`config.mk`:
```
export PLATFORM = ihp-sg13g2
export DESIGN_NAME = muldiv_ctrl
export DESIGN_NICKNAME = d
export VERILOG_FILES = /design/src/rtl/muldiv_ctrl.sv
export SDC_FILE = /design/constraint.sdc
export NUM_CORES = 1
export LEC_CHECK = 0
export BUFFER_PORTS_ARGS = -buffer_cell sg13g2_buf_2
export CAP_MARGIN = 30
export CORE_ASPECT_RATIO = 0.9
export CORE_MARGIN = 20
export CORE_UTILIZATION = 45
export DETAILED_ROUTE_END_ITERATION = 8
export GPL_TIMING_DRIVEN = 0
export PLACE_DENSITY = 0.65
export SLEW_MARGIN = 20
export SYNTH_ARGS = -nofsm -noshare
export SYNTH_HDL_FRONTEND = slang
export SYNTH_SLANG_ARGS = --single-unit
```
`constraint.sdc`:
```
create_clock -name clock_i -period 2.1 [get_ports clock_i]
set_input_delay 0.315 -clock clock_i [delete_from_list [all_inputs] [get_ports clock_i]]
set_output_delay 0.315 -clock clock_i [all_outputs]
set_load 0.03 [all_outputs]
```
`src/rtl/muldiv_ctrl.sv`:
```
`default_nettype none
// ============================================================================
// Module   : muldiv_ctrl
// Brief    : Iterative MULT/MULTU/DIV/DIVU sequencer owning HI/LO; optional
//            single-cycle multiply when MULDIV_FAST_MULT_EN is defined.
// Revision : 1.0
// ============================================================================
module muldiv_ctrl #(
   parameter int NB_DATA = 32,
   parameter int NB_CNT  = 6
) (
   input  logic               clock_i,
   input  logic               reset_n_i,
   input  logic               start_i,
   input  logic [1:0]         op_i,
   input  logic [NB_DATA-1:0] data_ra_i,
   input  logic [NB_DATA-1:0] data_rb_i,
   input  logic               wr_hi_i,
   input  logic               wr_lo_i,
   input  logic               rd_hilo_i,
   output logic               busy_o,
   output logic               stall_o,
   output logic               done_o,
   output logic [NB_DATA-1:0] hi_o,
   output logic [NB_DATA-1:0] lo_o
);

   localparam logic [1:0] c_IDLE = 2'd0;
   localparam logic [1:0] c_PREP = 2'd1;
   localparam logic [1:0] c_CALC = 2'd2;
   localparam logic [1:0] c_FIX  = 2'd3;

   localparam logic [NB_CNT-1:0] c_ITER = NB_CNT'(NB_DATA);
   localparam logic [NB_CNT-1:0] c_ONE  = NB_CNT'(1);

   logic [1:0]           r_state;
   logic [1:0]           w_next;
   logic                 w_busy;

   logic [1:0]           r_op;
   logic [NB_DATA-1:0]   r_ra;
   logic [NB_DATA-1:0]   r_rb;
   logic [NB_DATA-1:0]   r_opb;
   logic [2*NB_DATA-1:0] r_acc;
   logic [NB_CNT-1:0]    r_cnt;
   logic                 r_neg_q;
   logic                 r_neg_r;
   logic                 r_div0;
   logic                 r_done;
   logic [NB_DATA-1:0]   r_hi;
   logic [NB_DATA-1:0]   r_lo;

   logic                 w_is_div;
   logic                 w_is_signed;
   logic [NB_DATA-1:0]   w_abs_a;
   logic [NB_DATA-1:0]   w_abs_b;
   logic [NB_DATA:0]     w_shift;
   logic [NB_DATA:0]     w_alu_a;
   logic [NB_DATA:0]     w_alu_b;
   logic [NB_DATA:0]     w_alu;
   logic                 w_fit;
   logic [2*NB_DATA-1:0] w_acc_next;
   logic [2*NB_DATA-1:0] w_prod;
   logic [NB_DATA-1:0]   w_quo;
   logic [NB_DATA-1:0]   w_rem;
   logic [NB_DATA-1:0]   w_res_hi;
   logic [NB_DATA-1:0]   w_res_lo;

   assign w_is_div    = r_op[1];
   assign w_is_signed = ~r_op[0];
   assign w_abs_a     = (w_is_signed && r_ra[NB_DATA-1]) ? -r_ra : r_ra;
   assign w_abs_b     = (w_is_signed && r_rb[NB_DATA-1]) ? -r_rb : r_rb;

   // One adder serves both ops: add multiplicand for multiply, subtract divisor for divide.
   assign w_shift = {r_acc[2*NB_DATA-1:NB_DATA], r_acc[NB_DATA-1]};
   assign w_alu_a = w_is_div ? w_shift : {1'b0, r_acc[2*NB_DATA-1:NB_DATA]};
   assign w_alu_b = w_is_div ? ~{1'b0, r_opb}
                             : (r_acc[0] ? {1'b0, r_opb} : '0);
   assign w_alu   = w_alu_a + w_alu_b + {{NB_DATA{1'b0}}, w_is_div};
   assign w_fit   = ~w_alu[NB_DATA];

   always_comb begin
      w_acc_next = r_acc;
      if (w_is_div) begin
         w_acc_next = {(w_fit ? w_alu[NB_DATA-1:0] : w_shift[NB_DATA-1:0]),
                       r_acc[NB_DATA-2:0], w_fit};
      end else begin
         w_acc_next = {w_alu, r_acc[NB_DATA-1:1]};
      end
   end

`ifdef MULDIV_FAST_MULT_EN
   logic [2*NB_DATA-1:0] w_ext_a;
   logic [2*NB_DATA-1:0] w_ext_b;
   assign w_ext_a = {{NB_DATA{w_is_signed & r_ra[NB_DATA-1]}}, r_ra};
   assign w_ext_b = {{NB_DATA{w_is_signed & r_rb[NB_DATA-1]}}, r_rb};
   assign w_prod  = w_ext_a * w_ext_b;
`else
   assign w_prod  = r_neg_q ? -r_acc : r_acc;
`endif

   assign w_quo = r_acc[NB_DATA-1:0];
   assign w_rem = r_acc[2*NB_DATA-1:NB_DATA];

   always_comb begin
      w_res_hi = w_prod[2*NB_DATA-1:NB_DATA];
      w_res_lo = w_prod[NB_DATA-1:0];
      if (w_is_div) begin
         if (r_div0) begin
            w_res_hi = r_ra;
            w_res_lo = '1;
         end else begin
            w_res_hi = r_neg_r ? -w_rem : w_rem;
            w_res_lo = r_neg_q ? -w_quo : w_quo;
         end
      end
   end

   // State register
   always_ff @(posedge clock_i or negedge reset_n_i) begin
      if (!reset_n_i) begin
         r_state <= c_IDLE;
      end else begin
         r_state <= w_next;
      end
   end

   // Next-state logic
   always_comb begin
      w_next = r_state;
      case (r_state)
         c_IDLE: begin
            if (start_i) begin
`ifdef MULDIV_FAST_MULT_EN
               w_next = op_i[1] ? c_PREP : c_FIX;
`else
               w_next = c_PREP;
`endif
            end
         end
         c_PREP:  w_next = c_CALC;
         c_CALC:  w_next = (r_cnt == c_ONE) ? c_FIX : c_CALC;
         c_FIX:   w_next = c_IDLE;
         default: w_next = c_IDLE;
      endcase
   end

   // Output logic
   always_comb begin
      w_busy = (r_state != c_IDLE);
   end

   assign busy_o  = w_busy;
   assign stall_o = w_busy & (start_i | rd_hilo_i | wr_hi_i | wr_lo_i);
   assign done_o  = r_done;
   assign hi_o    = r_hi;
   assign lo_o    = r_lo;

   always_ff @(posedge clock_i or negedge reset_n_i) begin
      if (!reset_n_i) begin
         r_op    <= '0;
         r_ra    <= '0;
         r_rb    <= '0;
         r_opb   <= '0;
         r_acc   <= '0;
         r_cnt   <= '0;
         r_neg_q <= 1'b0;
         r_neg_r <= 1'b0;
         r_div0  <= 1'b0;
      end else begin
         case (r_state)
            c_IDLE: begin
               if (start_i) begin
                  r_op <= op_i;
                  r_ra <= data_ra_i;
                  r_rb <= data_rb_i;
               end
            end
            c_PREP: begin
               r_opb   <= w_abs_b;
               r_acc   <= {{NB_DATA{1'b0}}, w_abs_a};
               r_cnt   <= c_ITER;
               r_neg_q <= w_is_signed & (r_ra[NB_DATA-1] ^ r_rb[NB_DATA-1]);
               r_neg_r <= w_is_signed & r_ra[NB_DATA-1];
               r_div0  <= (r_rb == '0);
            end
            c_CALC: begin
               r_acc <= w_acc_next;
               r_cnt <= r_cnt - c_ONE;
            end
            default: ;
         endcase
      end
   end

   // HI/LO change only on FIX or an idle-state MTHI/MTLO; start pre-empts the write.
   always_ff @(posedge clock_i or negedge reset_n_i) begin
      if (!reset_n_i) begin
         r_hi   <= '0;
         r_lo   <= '0;
         r_done <= 1'b0;
      end else begin
         r_done <= (r_state == c_FIX);
         if (r_state == c_FIX) begin
            r_hi <= w_res_hi;
            r_lo <= w_res_lo;
         end else if (r_state == c_IDLE && !start_i) begin
            if (wr_hi_i) r_hi <= data_ra_i;
            if (wr_lo_i) r_lo <= data_ra_i;
         end
      end
   end

endmodule
`default_nettype wire

```
# Word level (Yosys, flattened, before mapping)
# Index checks and enable logic that the tools add are counted.
# classes
n_addsub,8
n_eq_ne,5
mux,25
n_bitwise,10
reduce_logical,14
# ops
operator,n
$mux W32,16
$mux W64,2
$neg A32 Y32,4
$pmux W64 S2,1
$mux W33,2
$neg A64 Y64,1
$add A33 B1 Y33,1
$add A33 B33 Y33,1
$not A32 Y33,1
$logic_not A32 Y1,1
$pmux W6 S2,1
$reduce_bool A2 Y1,5
$pmux W2 S4,1
$eq A6 B1 Y1 const B,1
$reduce_and A2 Y1,3
$sub A6 B1 Y6 const B,1
$eq A2 B2 Y1 const B,2
$and A1 B1 Y1,3
$logic_and A1 B1 Y1,3
$or A1 B1 Y1,3
$eq A2 B1 Y1 const B,1
$logic_not A2 Y1,1
$mux W2,1
$ne A2 B2 Y1 const B,1
4 further kinds,5
# totals
reg_bits,238
inputBits,72
output_inout_bits,67

# Depth between registers and ports, before layout
# depth
word_depth,7
depth_mapped,20
depth_no_buf,12

# Worst setup path after synthesis
# Ideal clock, no wire load.
# synth_path
path_type,flip-flop to flip-flop
start,reg r_acc[0]
end,reg r_hi[16] (netlist: hi_o[16])
setup_ns,0.129
arrival_ns,2.086
required_time_ns,1.971
slack_ns,-0.115
path_stages_with_launch,19
path_buffers,6
period_less_slack_ns,2.215
cell_sequence,dfrbpq_1 > buf_8 > or4_1 > buf_4 > nor4_2 > nand4_1 > nor4_2 > nand3b_1 > buf_4 > nor4_2 > buf_8 > and2_1 > buf_8 > nor2_2 > buf_8 > o21ai_1 > o21ai_1 > o21ai_1 > a21oi_1
# synth_via
elab_chain_cells,4
# synth_rtl
item,line,rtl
from (decl),44,logic [2*NB_DATA-1:0] r_acc;
from (signal assigned),181,"r_acc <= {{NB_DATA{1'b0}}, w_abs_a};"
from (signal assigned),188,r_acc <= w_acc_next;
$neg A64 Y64,99,assign w_prod = r_neg_q ? -r_acc : r_acc;
$mux W64,99,
$mux W32,108,if (w_is_div) begin
$mux W32,204,if (r_state == c_FIX) begin
to (signal assigned),205,r_hi <= w_res_hi;
to (signal assigned),208,if (wr_hi_i) r_hi <= data_ra_i;
to (decl),50,logic [NB_DATA-1:0] r_hi;
# No other way between the ends.
# A chain may end at the register's enable or synchronous reset.

# Final worst setup path
# layout_path
start,reg r_acc[54]
end,reg r_acc[46]
# layout_via
elab_chain_cells,6
# layout_rtl
item,line,rtl
$mux W33,76,"assign w_alu_a = w_is_div ? w_shift : {1'b0, r_acc[2*NB_DATA-1:NB_DATA]};"
$add A33 B33 Y33,79,"assign w_alu = w_alu_a + w_alu_b + {{NB_DATA{1'b0}}, w_is_div};"
$add A33 B1 Y33,79,
$mux W32,85,"w_acc_next = {(w_fit ? w_alu[NB_DATA-1:0] : w_shift[NB_DATA-1:0]),"
$mux W64,84,if (w_is_div) begin
$pmux W64 S2,171,case (r_state)
# No other way between the ends.

==> summary.txt <==
Logic synthesis
  • Post-synth top area share: 33.92%
  • Mapped Area: 0.03438 sq mm
  • Mean Syn Cell Area: 13.28 sq um
  • Xor-xnor portion of the synthesized cell area: 7.390%
  • Synth area leaders: dfrbpq_1, o21ai_1, nand2_1, buf_1, mux2_1
  • Ys Warns: 1
  • Syn nets: 2660
  • Synth area leader: dfrbpq_1
  • Fraction of the mapped netlist area in simple logic gates: 23.83%
  • Post-synthesis compound-gate area fraction: 19.58%
  • Mapped Cells: 2588
  • Main combinational cell family by area after synthesis: simple AND/OR/NAND/NOR gates
  • Register area share after synthesis: 33.92%
  • FF+latch count, synth: 238
  • Yosys cell types: 37
  • Portion of netlist area occupied by mux cells: 5.437%

Clocking
  • Root Driver: buf_16
  • Clock transition at path regs: 0.02 ns
  • Worst-Skew Late Latency: 0.27 ns
  • Clock tree buffer depth: 3
  • CTS tree: done
  • Num CTS Buffers: 39
  • H-tree levels: 3
  • Clock Sinks: 238
  • CTS Hold Buffers Added: 0

Timing
  • Final worst slack: -0.6884 ns
  • Final Max Slew Viols: 0
  • Clk_skew: 0.008412 ns
  • Setup violations, final: 136
  • Fmax: 0.3586 GHz
  • Relative slew slack: 84.73%
  • Worst-Margin Slew: 0.3828 ns
  • Final hold viol count: 0
  • Pins over their fanout limit: 0
  • RSZ-0062 raised after global routing: yes
  • Crit share post-route: 132.8%
  • Min cycle time layout: 2.788 ns

Min path
  • Worst min path class: in2reg
  • Worst Hold Launch: data_rb_i[1]

Final layout
  • Fin nets: 3218
  • Design area: 0.04402 sq mm
  • Multi-input gate area: 0.02008 sq mm
  • Fill cell count: 4010
  • Register area: 0.01167 sq mm
  • Area growth syn-to-layout: 28.05%
  • Final Non-Filler Cells: 3147
  • Fraction of layout cells with a size suffix above 1: 18.91%
  • Diodes inserted: 0

Drt
  • Final antenna-violating net count: 0
  • Final WL: 120300 um
  • Number of DRC markers in iteration 0: 1928
  • DR vias: 22040
  • Residual DRC: 0
  • Vias per Instance: 7.004
  • Avg WL per Cell: 38.21 um
  • Pre-antenna DRT Iters: 6

Critical path
  • WP data arrival: 2.93 ns
  • Worst setup SP type: flip-flop
  • Crit path kind: reg2reg
  • Crit Path Max Fanout: 8
  • Critical Path RT: 2.25 ns
  • Critical Path Source: r_acc[54]$_DFFE_PN0P_
  • CP endpoint kind: flip-flop
  • Reg2reg start: r_acc[54]$_DFFE_PN0P_

Placement
  • GPL Wtd Cong: 0.5729
  • Port bufs: 138
  • Dpl cells: 2935
  • Dpl cell area: 0.03722 sq mm
  • Post-detail-place hpwl: 94310 um

Floorplanning
  • Std cell rows: 68
  • Starting Density: 45.98%
  • Die Y: 302.2 um
  • Die width: 331.3 um
  • Die area: 0.1001 sq mm
  • Core ar.: 0.07477 sq mm
  • Tap cells: 0
  • Number of I/O pins: 139

Power and ir drop
  • Pleak: 2263 nW
  • Worst VDD drop: 23480 uV
  • Pwr dens: 858.2 mW/mm^2

Global route
  • Largest net degree at the start of global routing: 11
  • GRT Util Overall: 15.06%
  • GRT overflow: 0
  • Vias in the first global route: 20890
  • Global-route wire length before repair: 168000 um
  • Initial antenna violation count: 0

Job
  • Max-cap viol count: 0

Status
  • Failing checks: negative setup slack
  • Status: finished with violations
==> through the flow <==
| stage | total power [mW] | setup TNS [ns] | hold slack (ns) | setup slack (ns) | utilization (%) |
|---|---|---|---|---|---|
| after floorplan | 22.24 | -0.5315 | 0.2627 | -0.06499 | - |
| after global placement | 26.98 | -414.04 | 0.2786 | -1.552 | 47.76 |
| after detailed placement | 28.34 | -370.48 | 0.2874 | -3.244 | 49.78 |
| after CTS | 35.77 | -50.36 | 0.1833 | -0.5860 | 57.31 |
| after global routing | 39.22 | -66.33 | 0.1810 | -0.7818 | 58.87 |
| final | 37.78 | -52.63 | 0.2383 | -0.6884 | 58.87 |
==> cell usage in the layout, fill, tap and decap left out, types with 80 or more instances in the layout <==
cell type	count
nor2_1	143
buf_16	93
xnor2_1	100
dfrbpq_1	234
mux2_1	102
nand2_1	249
buf_2	232
a21oi_1	154
o21ai_1	358
a22oi_1	93
nand2b_1	80
buf_1	495
==> repair_timing <==
item                       4_1_cts  5_1_grt
setup buffers                  140       69
resized for setup              399      141
pin swaps                       94      105
setup endpoints to repair      163      165
==> cell families (layout without fill, tap and decap cells) <==
logic type                count (synthesis)  in the layout
AOI/OAI and AO/OA                       700            700
xor gates and xnor gates                175            175
buffers and inverters                   429            988
DFF                                     238            238
muxes                                   103            103
and+or+nand+nor                         943            943
==> layer usage <==
layer   wire [um]  track usage (%)  vias up
Metal3      58830            27.30     1631
Metal5       3450           0.9586        -
Metal2      47120            30.96    10200
Metal4      10850            1.344      192
Metal1          -                -    10030
==> state kept, by name (all words and copies together), names as in the netlist <==
register / cells
r_opb: 32
done_o: 1
r_neg_q: 1
r_op: 2
r_state: 2
lo_o: 32
r_acc: 64
r_ra: 32
r_div0: 1
r_cnt: 6
hi_o: 32
r_neg_r: 1
r_rb: 32
==> synth_stat cells <==
| cell | instances |
|---|---|
| and3_1 | 5 |
| inv_1 | 75 |
| o21ai_1 | 358 |
| buf_8 | 12 |
| or3_1 | 16 |
| xor2_1 | 75 |
| inv_2 | 2 |
| nand4_1 | 15 |
| buf_4 | 19 |
| a21oi_1 | 200 |
| nand2b_1 | 82 |
| nor4_1 | 22 |
| nand3_1 | 71 |
| buf_1 | 283 |
| nor3_1 | 50 |
| mux2_1 | 103 |
| and4_1 | 7 |
| nand2_2 | 1 |
| a221oi_1 | 21 |
| nand2b_2 | 1 |
| xnor2_1 | 100 |
| a22oi_1 | 93 |
| or2_1 | 46 |
| a21o_1 | 28 |
| nor3_2 | 2 |
| nor2_1 | 166 |
| and2_1 | 75 |
| dfrbpq_1 | 238 |
| and3_2 | 1 |
| nor2b_2 | 1 |
| nor2_2 | 2 |
| nor2b_1 | 41 |
| nand2_1 | 296 |
| buf_2 | 38 |
| nor4_2 | 9 |
| nand3b_1 | 21 |
| or4_1 | 13 |
==> path summary, 6_finish.rpt <==
path	endpoint	slack, ns	depth (start not counted)
max	r_acc[46]$_DFFE_PN0P_	-0.69	18
min in group asynchronous	r_div0$_DFFE_PN0P_	0.60	2
max reg2reg	r_acc[46]$_DFFE_PN0P_	-0.69	18
min reg2reg	hi_o[14]$_DFFE_PN0P_	0.29	2
max in group asynchronous	done_o$_DFF_PN0_	0.67	6
min	r_rb[1]$_DFFE_PN0P_	0.24	2
==> power breakdown <==
part | switching [mW] | internal [mW]
clock | 1.55 | 2.85
sequential | 0.621 | 9.27
combinational | 13.4 | 10.1
total | 15.6 | 22.2
==> worst max-delay path, stage by stage (launching register included) <==
cell	delay [ns]
dfrbpq_1	0.18
buf_1	0.17
buf_1	0.28
xnor2_1	0.17
mux2_1	0.13
buf_1	0.12
nand4_1	0.17
a21oi_1	0.11
a22oi_1	0.12
buf_2	0.12
or3_1	0.16
nand3_1	0.08
mux2_1	0.20
nor2_2	0.10
buf_8	0.11
buf_2	0.08
buf_8	0.08
mux2_1	0.16
a21o_1	0.12
==> area by class of cell <==
class | count | share of cell area [%]
plain buffers | 329 | 8.161
clock buffers | 41 | 4.225
clock inverters | 1 | 0.01649
inverters | 77 | 0.9892
multi-input cells | 1921 | 45.62
flip-flops and latches | 238 | 26.50
repair buffers | 540 | 14.49
Note: power is estimated with default switching activity, not from simulation.
